File: config.mk
export PLATFORM = asap7
export DESIGN_NAME = rv_decode_stage_flat
export DESIGN_NICKNAME = d
export VERILOG_FILES = /design/src/rtl/rv_decode_stage_if.sv /design/src/rtl/rv_decode_stage.sv /design/src/flat_wrapper.sv
export SDC_FILE = /design/constraint.sdc
export NUM_CORES = 1
export LEC_CHECK = 0
export BUFFER_PORTS_ARGS = -buffer_cell BUFx3_ASAP7_75t_R
export CAP_MARGIN = 10
export CORE_ASPECT_RATIO = 0.8
export CORE_MARGIN = 2.5
export CORE_UTILIZATION = 51
export CORNER = BC
export CTS_CLUSTER_DIAMETER = 30
export DETAILED_ROUTE_END_ITERATION = 7
export PLACE_DENSITY = 0.88
export SYNTH_ARGS = -nofsm -noshare
export SYNTH_HDL_FRONTEND = slang
export SYNTH_SLANG_ARGS = --single-unit
File: constraint.sdc
# times in ps, capacitances in fF
create_clock -name clk -period 280 [get_ports clk]
set_input_delay 56 -clock clk [delete_from_list [all_inputs] [get_ports clk]]
set_output_delay 56 -clock clk [all_outputs]
set_load 1 [all_outputs]
File: src/rtl/rv_decode_stage_if.sv
// Fetch/regfile/execute-side signal bundle for the RV32I decode stage.
// The slave modport is the decode stage; the master modport is its surroundings.
interface rv_decode_stage_if #(parameter int CNT_W = 32);
  logic             flush;
  logic             if_valid;
  logic [31:0]      if_instr;
  logic [31:0]      if_pc;
  logic             id_ready;
  logic [4:0]       rs1_addr;
  logic [4:0]       rs2_addr;
  logic [31:0]      rs1_data;
  logic [31:0]      rs2_data;
  logic             ex_valid;
  logic             ex_ready;
  logic [31:0]      operand1;
  logic [31:0]      operand2;
  logic [5:0]       ex_type;
  logic [4:0]       rd_addr;
  logic             reg_write;
  logic             illegal;
  logic [CNT_W-1:0] decoded_count;

  modport master (
    output flush, if_valid, if_instr, if_pc, rs1_data, rs2_data, ex_ready,
    input  id_ready, rs1_addr, rs2_addr, ex_valid, operand1, operand2,
           ex_type, rd_addr, reg_write, illegal, decoded_count
  );

  modport slave (
    input  flush, if_valid, if_instr, if_pc, rs1_data, rs2_data, ex_ready,
    output id_ready, rs1_addr, rs2_addr, ex_valid, operand1, operand2,
           ex_type, rd_addr, reg_write, illegal, decoded_count
  );
endinterface

File: src/rtl/rv_decode_stage.sv
// RV32I integer decode (OP, OP-IMM, LUI, AUIPC) with a registered ALU bundle
// towards execute and a counter of legal instructions handed over.
module rv_decode_stage #(
  parameter int CNT_W = 32
) (
  input  logic               clk,
  input  logic               rst_n,
  rv_decode_stage_if.slave   bus
);

  localparam logic [6:0] OPC_OP     = 7'b0110011;
  localparam logic [6:0] OPC_OP_IMM = 7'b0010011;
  localparam logic [6:0] OPC_LUI    = 7'b0110111;
  localparam logic [6:0] OPC_AUIPC  = 7'b0010111;
  localparam logic [6:0] F7_BASE    = 7'b0000000;
  localparam logic [6:0] F7_ALT     = 7'b0100000;

  logic [31:0] instr;
  logic [6:0]  opcode;
  logic [2:0]  funct3;
  logic [6:0]  funct7;
  logic [31:0] imm_i;
  logic [31:0] imm_u;
  logic [31:0] shamt_i;
  logic [31:0] shamt_r;

  logic        dec_legal;
  logic [5:0]  dec_type;
  logic [31:0] dec_op1;
  logic [31:0] dec_op2;
  logic        accept;

  logic             ex_valid_q;
  logic [31:0]      op1_q;
  logic [31:0]      op2_q;
  logic [5:0]       type_q;
  logic [4:0]       rd_q;
  logic             rw_q;
  logic             ill_q;
  logic [CNT_W-1:0] cnt_q;

  assign instr   = bus.if_instr;
  assign opcode  = instr[6:0];
  assign funct3  = instr[14:12];
  assign funct7  = instr[31:25];
  assign imm_i   = {{20{instr[31]}}, instr[31:20]};
  assign imm_u   = {instr[31:12], 12'b0};
  assign shamt_i = {27'b0, instr[24:20]};
  assign shamt_r = {27'b0, bus.rs2_data[4:0]};

  assign bus.rs1_addr = instr[19:15];
  assign bus.rs2_addr = instr[24:20];

  // Malformed encodings fall through with type 63 and zero operands.
  always_comb begin
    dec_legal = 1'b0;
    dec_type  = 6'd63;
    dec_op1   = '0;
    dec_op2   = '0;
    case (opcode)
      OPC_OP: begin
        if (funct7 == F7_BASE ||
            (funct7 == F7_ALT && (funct3 == 3'b000 || funct3 == 3'b101))) begin
          dec_legal = 1'b1;
          dec_op1   = bus.rs1_data;
          dec_op2   = bus.rs2_data;
          case (funct3)
            3'b000:  dec_type = (funct7 == F7_ALT) ? 6'd2 : 6'd0;
            3'b001:  begin dec_type = 6'd9;  dec_op2 = shamt_r; end
            3'b010:  dec_type = 6'd15;
            3'b011:  dec_type = 6'd17;
            3'b100:  dec_type = 6'd7;
            3'b101:  begin dec_type = (funct7 == F7_ALT) ? 6'd13 : 6'd11; dec_op2 = shamt_r; end
            3'b110:  dec_type = 6'd5;
            default: dec_type = 6'd3;
          endcase
        end
      end
      OPC_OP_IMM: begin
        if ((funct3 != 3'b001 && funct3 != 3'b101) || funct7 == F7_BASE ||
            (funct3 == 3'b101 && funct7 == F7_ALT)) begin
          dec_legal = 1'b1;
          dec_op1   = bus.rs1_data;
          dec_op2   = imm_i;
          case (funct3)
            3'b000:  dec_type = 6'd1;
            3'b001:  begin dec_type = 6'd10; dec_op2 = shamt_i; end
            3'b010:  dec_type = 6'd16;
            3'b011:  dec_type = 6'd18;
            3'b100:  dec_type = 6'd8;
            3'b101:  begin dec_type = (funct7 == F7_ALT) ? 6'd14 : 6'd12; dec_op2 = shamt_i; end
            3'b110:  dec_type = 6'd6;
            default: dec_type = 6'd4;
          endcase
        end
      end
      OPC_LUI: begin
        dec_legal = 1'b1;
        dec_type  = 6'd19;
        dec_op2   = imm_u;
      end
      OPC_AUIPC: begin
        dec_legal = 1'b1;
        dec_type  = 6'd20;
        dec_op1   = bus.if_pc;
        dec_op2   = imm_u;
      end
      default: ;
    endcase
  end

  assign bus.id_ready = !ex_valid_q || bus.ex_ready;
  assign accept       = bus.if_valid && bus.id_ready && !bus.flush;

  always_ff @(posedge clk or negedge rst_n) begin
    if (!rst_n) begin
      ex_valid_q <= 1'b0;
      op1_q      <= '0;
      op2_q      <= '0;
      type_q     <= '0;
      rd_q       <= '0;
      rw_q       <= 1'b0;
      ill_q      <= 1'b0;
      cnt_q      <= '0;
    end else begin
      if (bus.flush) begin
        ex_valid_q <= 1'b0;
      end else if (accept) begin
        ex_valid_q <= 1'b1;
        op1_q      <= dec_op1;
        op2_q      <= dec_op2;
        type_q     <= dec_type;
        rd_q       <= instr[11:7];
        rw_q       <= dec_legal && (instr[11:7] != 5'd0);
        ill_q      <= !dec_legal;
      end else if (bus.ex_ready && ex_valid_q) begin
        ex_valid_q <= 1'b0;
      end
      if (accept && dec_legal) cnt_q <= cnt_q + CNT_W'(1);
    end
  end

  assign bus.ex_valid      = ex_valid_q;
  assign bus.operand1      = op1_q;
  assign bus.operand2      = op2_q;
  assign bus.ex_type       = type_q;
  assign bus.rd_addr       = rd_q;
  assign bus.reg_write     = rw_q;
  assign bus.illegal       = ill_q;
  assign bus.decoded_count = cnt_q;

endmodule

File: src/flat_wrapper.sv
// flat-port wrapper written by rule: the top's interface ports become plain ports
module rv_decode_stage_flat 
#(
  parameter int CNT_W = 32
)
  (clk, rst_n, bus_flush, bus_if_valid, bus_if_instr, bus_if_pc, bus_rs1_data, bus_rs2_data, bus_ex_ready, bus_id_ready, bus_rs1_addr, bus_rs2_addr, bus_ex_valid, bus_operand1, bus_operand2, bus_ex_type, bus_rd_addr, bus_reg_write, bus_illegal, bus_decoded_count);
  rv_decode_stage_if #(.CNT_W(CNT_W)) bus_i ();
  input  logic clk;
  input  logic rst_n;
  input wire logic [$bits(bus_i.flush)-1:0] bus_flush;
  input wire logic [$bits(bus_i.if_valid)-1:0] bus_if_valid;
  input wire logic [$bits(bus_i.if_instr)-1:0] bus_if_instr;
  input wire logic [$bits(bus_i.if_pc)-1:0] bus_if_pc;
  input wire logic [$bits(bus_i.rs1_data)-1:0] bus_rs1_data;
  input wire logic [$bits(bus_i.rs2_data)-1:0] bus_rs2_data;
  input wire logic [$bits(bus_i.ex_ready)-1:0] bus_ex_ready;
  output wire logic [$bits(bus_i.id_ready)-1:0] bus_id_ready;
  output wire logic [$bits(bus_i.rs1_addr)-1:0] bus_rs1_addr;
  output wire logic [$bits(bus_i.rs2_addr)-1:0] bus_rs2_addr;
  output wire logic [$bits(bus_i.ex_valid)-1:0] bus_ex_valid;
  output wire logic [$bits(bus_i.operand1)-1:0] bus_operand1;
  output wire logic [$bits(bus_i.operand2)-1:0] bus_operand2;
  output wire logic [$bits(bus_i.ex_type)-1:0] bus_ex_type;
  output wire logic [$bits(bus_i.rd_addr)-1:0] bus_rd_addr;
  output wire logic [$bits(bus_i.reg_write)-1:0] bus_reg_write;
  output wire logic [$bits(bus_i.illegal)-1:0] bus_illegal;
  output wire logic [$bits(bus_i.decoded_count)-1:0] bus_decoded_count;
  assign bus_i.flush = bus_flush;
  assign bus_i.if_valid = bus_if_valid;
  assign bus_i.if_instr = bus_if_instr;
  assign bus_i.if_pc = bus_if_pc;
  assign bus_i.rs1_data = bus_rs1_data;
  assign bus_i.rs2_data = bus_rs2_data;
  assign bus_i.ex_ready = bus_ex_ready;
  assign bus_id_ready = bus_i.id_ready;
  assign bus_rs1_addr = bus_i.rs1_addr;
  assign bus_rs2_addr = bus_i.rs2_addr;
  assign bus_ex_valid = bus_i.ex_valid;
  assign bus_operand1 = bus_i.operand1;
  assign bus_operand2 = bus_i.operand2;
  assign bus_ex_type = bus_i.ex_type;
  assign bus_rd_addr = bus_i.rd_addr;
  assign bus_reg_write = bus_i.reg_write;
  assign bus_illegal = bus_i.illegal;
  assign bus_decoded_count = bus_i.decoded_count;
  rv_decode_stage #(.CNT_W(CNT_W)) u_core (.clk(clk), .rst_n(rst_n), .bus(bus_i));
endmodule
==> qor.yml, run 1 <==
grt_pass1_wl_um: 3630
fmax_mhz: 3660
setup_violations: 0
crit_fanout: 10
cts_tree: "done"
grt-ovfl-total: 0
clk_latency_ps: 51
min_path_type: "in2async"
postCtsSetupBuffers: 0
leakage_nw: 61.2
core-area_um2: 158
io_buffers: 253
async_reset_ff_share_pct: 100
fin_cells: 1000
crit_path_end_kind: "flop"
regArea_um2: 41.3
synthTopCellsByArea: "DFFASRHQNx1 49%, AO22x1 6.3%, INVx1 6.2%"
die_w_um: 19.3
nNetsFinal: 1046
ys_seq_elements: 109
yosys.cell_types.count: 32
ir_worst_vdd_uv: 5220
powerDensity_nw_per_um2: 9050
ant_nets: 0
num_io_pins: 254
worst_slew_pin_slew_ps: 96.7
multi_input_area_um2: 33.6
antenna_cells: 0
cts_buffer_depth: 2
ys_seq_area_share_pct: 49.4
wl_m3_um: 1030
dp_slack_ps: 10.2
placed_cells: 984
die_h_um: 16.5
dp_hpwl_um: 2070
critPathLaunchType: "flop"
start_util_pct: 53.0
setup_slack_ps: 6.86
dr.first_iter.drc_count: 229
status: "finished clean"
num_rows: 41
relSlewSlack_pct: 69.8
yosysWarnings: 1
via_per_inst: 7.02
synth-main-ff-cell: "DFFASRHQNx1"
synthToLayoutAreaGrowth_pct: 35.4
netlist_area_um2: 83.6
wl_per_cell_um: 2.52
timing.final.crit_share_pct: 97.5
wl_m2_um: 757
routed_wl_um: 2520
avgSynthCellArea_um2: 0.147
worstPathArrival_ps: 309
htreeDepth: 3
grt_pass1_vias: 6190
fin_tns_setup_ps: 0
fin_crit_ps: 273
cts.sinks: 109
finalHoldViolations: 0
critical_path_required_ps: 316
grt_usage_pct: 9.19
globalplace.congestion: 0.567
nFillCells: 845
clk_pin_slew_worst_paths_ps: 24
r2r_cells: 6
slew_violations: 0
m4_length_um: 412
grt_max_degree: 42
yosysTopAreaCellShare_pct: 49.4
clockRootBuffer: "BUFx4"
grt_setup_unrepaired: "no"
synth.largest_area_cell: "DFFASRHQNx1"
synth_cells: 568
dr_total_vias: 7015
drive_gt1_share_pct: 41.2
die_area_um2: 318
crit_type: "reg2reg"
skew_ps: 4.03
cts_made_buffers: 9
route.detailed.drc: 0
cts_hold_buf: 0
cts_resized: 0
firstDrtPassIters: 4
maxCapViolations: 0
worst max-delay path, stage by stage (launching register included):
cell and delay [ps]:
DFFASRHQNx1 51, OR5x1 40, OR3x2 32, OR5x1 40
OR4x2 45, OR5x1 38, XNOR2x1 10
worst paths after layout:
check / endpoint / start / slack [ps]
min in group clk: u_core.bus.operand1[8] / bus_rs1_data[8] / 14
max in group asynchronous: u_core.bus.operand1[6] / rst_n / 198
setup / recovery: u_core.bus.decoded_count[27] / u_core.bus.decoded_count[10] / 7
setup reg to reg: u_core.bus.decoded_count[27] / u_core.bus.decoded_count[10] / 7
hold / removal: u_core.bus.decoded_count[21] / rst_n / 9
hold reg to reg: u_core.bus.ex_type[1] / u_core.bus.ex_type[1] / 39
cells in the final DEF (no fill, tap or decap), types with 9 or more instances in the layout:
| cell type | count |
|---|---|
| NOR2x1 | 9 |
| XNOR2x2 | 23 |
| AO221x1 | 25 |
| AND2x2 | 12 |
| TIEHIx1 | 109 |
| INVx1 | 119 |
| OR5x1 | 14 |
| DFFASRHQNx1 | 109 |
| OR4x1 | 24 |
| OA21x2 | 39 |
| AO22x1 | 40 |
| OR3x1 | 13 |
| AO21x1 | 40 |
| BUFx3 | 267 |
| BUFx4 | 9 |
per-layer routing:
layer	vias up	GRT usage (%)	share of wire, %
M7	-	0	0
M6	0	0	0
M5	0	6.16	13
M4	200	4.97	16
M3	681	16.2	41
M2	3623	18.6	30
M1	2511	-	-
cells in the mapped netlist (all sizes together), types with 9 or more instances:
cell	count
AND2	12
AO21	40
AO22	40
AO221	25
BUF	46
DFFASRHQN	109
INV	119
NOR2	9
OA21	39
OR3	16
OR4	26
OR5	14
XNOR2	31
per-stage QoR:
| stage | hold slack [ps] | util [%] | power, mW | instance area, um^2 |
|---|---|---|---|---|
| 3_3_place_gp | 38.2 | 70.6 | 0.697 | 111 |
| 3_5_place_dp | 38.7 | 70.6 | 0.698 | 111 |
| 4_1_cts | 10.2 | 71.7 | 1.03 | 113 |
| 5_1_grt | 5.63 | 71.7 | 1.06 | 113 |
| 2_1_floorplan | 37.2 | - | 0.561 | 88.3 |
| 6_report | 8.56 | 71.7 | 1.02 | 113 |
power by group:
group / switching (mW) / total, mW / leakage [nW] / internal, mW
Sequential: 0.0104 / 0.429 / 11.6 / 0.418
Combinational: 0.116 / 0.257 / 48.1 / 0.141
Clock: 0.195 / 0.339 / 1.47 / 0.144
logic make-up after synthesis:
family | Yosys count | synth area share (%)
AOI/OAI and AO/OA | 165 | 22.7
buffers and inverters | 165 | 10.3
DFF | 109 | 49.4
and+or+nand+nor | 96 | 11.2
xor gates and xnor gates | 32 | 6.28
other | 1 | 0.0523
area by class of cell:
cell class	instances	share of cell area, %
clock buffer	13	1.35
multi-input combinational	293	29.7
inverter	119	4.60
timing repair buffer	272	21.3
tie	109	4.21
clock inverter	3	0.270
sequential	109	36.5
tap	82	2.11
flip-flops by register name, indices dropped and copies added (netlist names):
register / cells
u_core.bus.operand2: 32
u_core.bus.ex_type: 6
u_core.bus.decoded_count: 32
u_core.bus.reg_write: 1
u_core.bus.operand1: 32
u_core.bus.ex_valid: 1
u_core.bus.rd_addr: 5
Note: power is estimated with default switching activity, not from simulation.
==> run 2: changes to the inputs <==
- CELL_PAD_IN_SITES_DETAIL_PLACEMENT: not set -> 1
- CELL_PAD_IN_SITES_GLOBAL_PLACEMENT: not set -> 2
- CORE_UTILIZATION: 51 -> 32
==> run 2 against run 1 <==
Total power fell by 1.5%. Flip-flop and latch count unchanged. Clock power decreased by 6%. Worst setup slack got worse by 2.3 ps. Sequential power is essentially flat. Sequential share of layout area decreased by 0.35 points. Non-clock buffer count is 6 higher. Hold slack better by 3.4 ps. Count of clock-buffer cells in the layout shrank 2. Register-to-register slack lost 2 ps. Critical path type unchanged. Critical endpoint is now u_core.bus.decoded_count[31]. Highest routed layer unchanged.
==> qor.yml, run 2 (synthesis results as in run 1) <==
cts_resized: 0  # unchanged
firstDrtPassIters: 4  # unchanged
m4_length_um: 483  # +17%
cts.sinks: 109  # unchanged
hold_end: "u_core.bus.operand1[8]"
globalplace.congestion: 0.549  # -3.2%
reg2reg_slack_ps: 5  # -2 ps
slew_violations: 0  # unchanged
die_area_um2: 449  # +41%
finalHoldViolations: 0  # unchanged
placed_cells: 1011  # +2.7%
clockRootBuffer: "BUFx4"
fmax_mhz: 3630  # -0.84%
grt_pass1_wl_um: 4110  # +13%
routed_wl_um: 2850  # +13%
fin_tns_setup_ps: 0  # unchanged
worstPathArrival_ps: 313  # +4 ps
core-area_um2: 252  # +60%
die_h_um: 19.5  # +18%
grt_usage_pct: 7.39  # -1.8 points
clk_latency_ps: 53  # +2 ps
layout_common_cells: "272 x BUFx3, 119 x INVx1, 109 x DFFASRHQNx1, 109 x TIEHIx1"
wl_per_cell_um: 2.77  # +10%
io_buffers: 253  # unchanged
m3_usage_pct: 11.3  # -4.8 points
fin_cells: 1027  # +2.7%
postCtsSetupBuffers: 0  # unchanged
crit_path_end_kind: "flop"
fin_crit_ps: 275  # +2.30 ps
grtUsagem4_pct: 6.13  # +1.2 points
status: "finished clean"
die_w_um: 23.1  # +19%
final_common_cell: "BUFx3"
slowest_stage: "DFFASRHQNx1"
grt_max_degree: 41  # -2.4%
cts_buffer_depth: 2  # unchanged
ir_worst_vdd_uv: 2470  # -53%
clk_pin_slew_worst_paths_ps: 26  # +2 ps
min_path_type: "in2reg"
grt-ovfl-total: 0  # unchanged
cts_hold_buf: 0  # unchanged
cpPeakStageDelay_ps: 50  # about the same
wl_m3_um: 1060  # +2.9%
cts_made_buffers: 9  # unchanged
powerDensity_nw_per_um2: 8830  # -2.5%
worst_path_most_repeated_cell: "OR5x1"
critPathLaunchType: "flop"
min_from: "bus_rs1_data[8]"
path_cells: "OR5x1 -> OR3x2 -> OR5x1 -> OR4x1 -> OR5x1 -> XNOR2x1"
num_io_pins: 254  # unchanged
regArea_um2: 41.3  # unchanged
antenna_cells: 0  # unchanged
wl_m2_um: 1090  # +44%
worst_r2r_startpoint: "u_core.bus.decoded_count[11]"
grt_pass1_vias: 6476  # +4.6%
grt_setup_unrepaired: "no"
p_total_mw: 1.01  # -1.5%
timing.final.crit_share_pct: 98.4  # +0.82 points
crit_fanout: 10  # unchanged
htreeDepth: 3  # unchanged
crit_type: "reg2reg"
critical_path_required_ps: 318  # +2 ps
ant_nets: 0  # unchanged
dr.first_iter.drc_count: 212  # -7.4%
hold_depth: 2
setup_violations: 0  # unchanged
nNetsFinal: 1052  # +0.57%
busiest_layer: "M2"
num_rows: 52  # +27%
nFillCells: 1657  # +96%
reg2reg_to: "u_core.bus.decoded_count[31]"
start_util_pct: 33.1  # -20 points
leakage_nw: 61.5  # +0.50%
drive_gt1_share_pct: 41.4  # +0.21 points
route.detailed.drc: 0  # unchanged
dr_total_vias: 6992  # -0.33%
relSlewSlack_pct: 66.3  # -3.5 points
multi_input_area_um2: 33.6  # about the same
r2r_cells: 6  # unchanged
synthToLayoutAreaGrowth_pct: 36.8
cts_tree: "done"
use_m2_pct: 16.3  # -2.3 points
via_per_inst: 6.81  # -2.9%
maxCapViolations: 0  # unchanged
skew_ps: 5.36  # +1.33 ps
dp_hpwl_um: 2310  # +12%
worst_slew_pin_slew_ps: 108  # +11.3 ps
==> run 2: worst max-delay path by stage <==
stage,start,depth (start not counted),endpoint
after global routing,u_core.bus.decoded_count[11],6,u_core.bus.decoded_count[31]
after detailed placement,u_core.bus.decoded_count[11],6,u_core.bus.decoded_count[31]
after floorplan,u_core.bus.decoded_count[8],7,u_core.bus.decoded_count[27]
after CTS,u_core.bus.decoded_count[11],6,u_core.bus.decoded_count[31]
final,u_core.bus.decoded_count[11],6,u_core.bus.decoded_count[31]
after global placement,u_core.bus.decoded_count[11],6,u_core.bus.decoded_count[31]
==> run 2: critical path: cells and delay by family, from the launching register on <==
kind | cells | cell delay, ps
xor+xnor | 1 | 10
flops | 1 | 50
simple gates | 5 | 200
==> run 2: through the flow <==
stage	area [um^2]	setup slack, ps	util [%]	hold slack, ps
finish	114	4.56	45.3	12.0
global route	114	0.544	45.3	7.00
CTS	114	4.33	45.2	3.20
detailed placement	112	10.7	44.5	38.6
global placement	112	13.0	44.5	38.4
floorplan	88.3	16.7	-	37.2
==> run 2: area by class of cell <==
cell class	instances	area share, %
clock inverters	4	0.510
multi-input cells	293	29.4
tie cells	109	4.17
inverters	119	4.55
well taps	104	2.65
clock buffers	11	1.07
flip-flops and latches	109	36.1
repair buffers	278	21.5
==> run 2: power by group <==
part / switching (mW) / leakage (nW) / internal [mW]
Clock: 0.203 / 1.25 / 0.117
Sequential: 0.0110 / 11.6 / 0.418
Combinational: 0.117 / 48.7 / 0.142
Total: 0.331 / 61.5 / 0.678
==> run 2: metal layers <==
layer,vias to the layer above,share of wire (%)
M6,0,0
M5,0,7.3
M1,2520,-
M4,143,17
M2,3826,38
M7,-,0
M3,503,37
==> run 3: changes to the inputs <==
- REMOVE_ABC_BUFFERS: not set -> 1
==> run 3 against run 2 <==
Global-route usage fell by 0.062 points. Sequential share of layout area rose by 0.051 points. Final cell count unchanged. Clock skew fell by 1.4 ps. Flip-flop and latch count unchanged. Cell area is 0.14% lower. Total power decreased by 1.1%. Sequential power hardly changed. Highest routed layer unchanged.
==> qor.yml, run 3 (synthesis results as in run 1) <==
status: "finished clean"
via_per_inst: 6.83  # +0.27%
multi_input_area_um2: 33.6  # about the same
fmax_mhz: 3720  # +2.6%
clk_pin_slew_worst_paths_ps: 24  # -3 ps
dr.first_iter.drc_count: 201  # -5.2%
worstPathArrival_ps: 307  # -6 ps
grt_pass1_vias: 6482  # +0.093%
path_cells: "OR5x1 -> OR3x2 -> OR5x1 -> OR4x1 -> OR5x1 -> XNOR2x1"
wl_m2_um: 1050  # -3.4%
fin_crit_ps: 269  # -6.90 ps
setup_violations: 0  # unchanged
p_int_mw: 0.659  # -2.8%
die_w_um: 23.1  # unchanged
crit_family: "simple AND/OR/NAND/NOR gates"
skew_ps: 4.00  # -1.36 ps
core-area_um2: 252  # unchanged
finalHoldViolations: 0  # unchanged
clock_power_share_pct: 31.1  # -0.6 points
nNetsFinal: 1051  # -0.095%
cts_buffer_depth: 2  # unchanged
wl_per_cell_um: 2.74  # -1.3%
firstDrtPassIters: 5  # +1
powerDensity_nw_per_um2: 8740  # -0.98%
maxCapViolations: 0  # unchanged
globalplace.congestion: 0.547  # -0.31%
num_rows: 52  # unchanged
grt_setup_unrepaired: "no"
regArea_um2: 41.3  # unchanged
swShare_pct: 34.0  # +1.1 points
synthToLayoutAreaGrowth_pct: 36.6
drive_gt1_share_pct: 41.5  # +0.11 points
p_sw_mw: 0.339  # +2.3%
grt_max_degree: 41  # unchanged
slew_violations: 0  # unchanged
final_core_util_pct: 45.2  # -0.063 points
dp_hpwl_um: 2270  # -1.7%
io_buffers: 253  # unchanged
wl_m3_um: 1120  # +5.0%
crit_path_end_kind: "flop"
ir_worst_vdd_uv: 3030  # +23%
antenna_cells: 0  # unchanged
nFillCells: 1671  # +0.84%
grt_usage_pct: 7.32  # -0.062 points
cts_resized: 0  # unchanged
relSlewSlack_pct: 60.0  # -6.2 points
worst-path-buf-inv: 0  # unchanged
final_common_cell: "BUFx3"
r2r_cells: 6  # unchanged
clockRootBuffer: "BUFx4"
ant_nets: 0  # unchanged
cts_hold_buf: 0  # unchanged
critical_path_required_ps: 319  # about the same
num_io_pins: 254  # unchanged
leakage_nw: 61.4  # -0.27%
fin_tns_setup_ps: 0  # unchanged
min_path_type: "in2async"
routed_wl_um: 2810  # -1.3%
p_total_mw: 0.998  # -1.1%
htreeDepth: 3  # unchanged
comb_power_share_pct: 25.9  # +0.2 points
worst_path_most_repeated_cell: "OR5x1"
slowest_stage: "DFFASRHQNx1"
timing.final.crit_share_pct: 95.9  # -2.5 points
cts_tree: "done"
dr_total_vias: 7011  # +0.27%
start_util_pct: 33.1  # unchanged
grt-ovfl-total: 0  # unchanged
grt_pass1_wl_um: 4080  # -0.68%
cp.depth: 6  # unchanged
die_area_um2: 449  # unchanged
worst_slew_pin_slew_ps: 128  # +19.9 ps
clk_latency_ps: 52  # about the same
critPathLaunchType: "flop"
layout_common_cells: "273 x BUFx3, 119 x INVx1, 109 x DFFASRHQNx1, 109 x TIEHIx1"
crit_type: "reg2reg"
m4_length_um: 407  # -16%
postCtsSetupBuffers: 0  # unchanged
cts.sinks: 109  # unchanged
crit_fanout: 10  # unchanged
cts_made_buffers: 9  # unchanged
pwr-share-seq_pct: 43.0  # +0.5 points
cpPeakStageDelay_ps: 50  # about the same
die_h_um: 19.5  # unchanged
route.detailed.drc: 0  # unchanged
[run 3: cell type report]
cell class	instances	share of cell area (%)
clock inverter	6	0.677
inverter	119	4.56
tap	104	2.66
sequential	109	36.2
multi-input combinational	293	29.4
tie	109	4.18
clock buffer	10	0.869
timing repair buffer	277	21.4
[run 3: per-stage QoR]
| stage | std cells | hold WS [ps] | cell area, um^2 | setup slack (ps) |
|---|---|---|---|---|
| global route | 1027 | 5.44 | 114 | 4.05 |
| detailed placement | 1011 | 38.7 | 112 | 12.2 |
| finish | 1027 | 4.15 | 114 | 11.5 |
| global placement | 1011 | 38.5 | 112 | 12.7 |
| floorplan | 630 | 37.2 | 84.9 | -53.5 |
| CTS | 1027 | 11.4 | 114 | 12.4 |
[run 3: per-layer routing]
metal / track usage, % / share of wire, %
M2: 15.5 / 38
M5: 3.59 / 8.2
M4: 5.36 / 14
M7: 0 / 0
M3: 12.1 / 40
M6: 0 / 0
[run 3: worst paths after layout]
kind | start | endpoint | slack [ps]
max in group asynchronous | rst_n | u_core.bus.operand2[31] | 185
min in group clk | bus_rs1_data[16] | u_core.bus.operand1[16] | 12
worst max register to register | u_core.bus.decoded_count[10] | u_core.bus.decoded_count[27] | 11
worst min-delay path | rst_n | u_core.bus.ex_type[3] | 4
worst max-delay path | u_core.bus.decoded_count[10] | u_core.bus.decoded_count[27] | 11
worst min register to register | u_core.bus.ex_type[1] | u_core.bus.ex_type[1] | 39
[run 3: power groups by stage]
stage / Sequential (mW) / Combinational, mW / Clock [mW]
2_1_floorplan: 0.441 / 0.108 / 0
4_1_cts: 0.429 / 0.262 / 0.319
3_3_place_gp: 0.441 / 0.261 / 0
6_report: 0.429 / 0.259 / 0.310
3_5_place_dp: 0.442 / 0.261 / 0
5_1_grt: 0.431 / 0.274 / 0.334
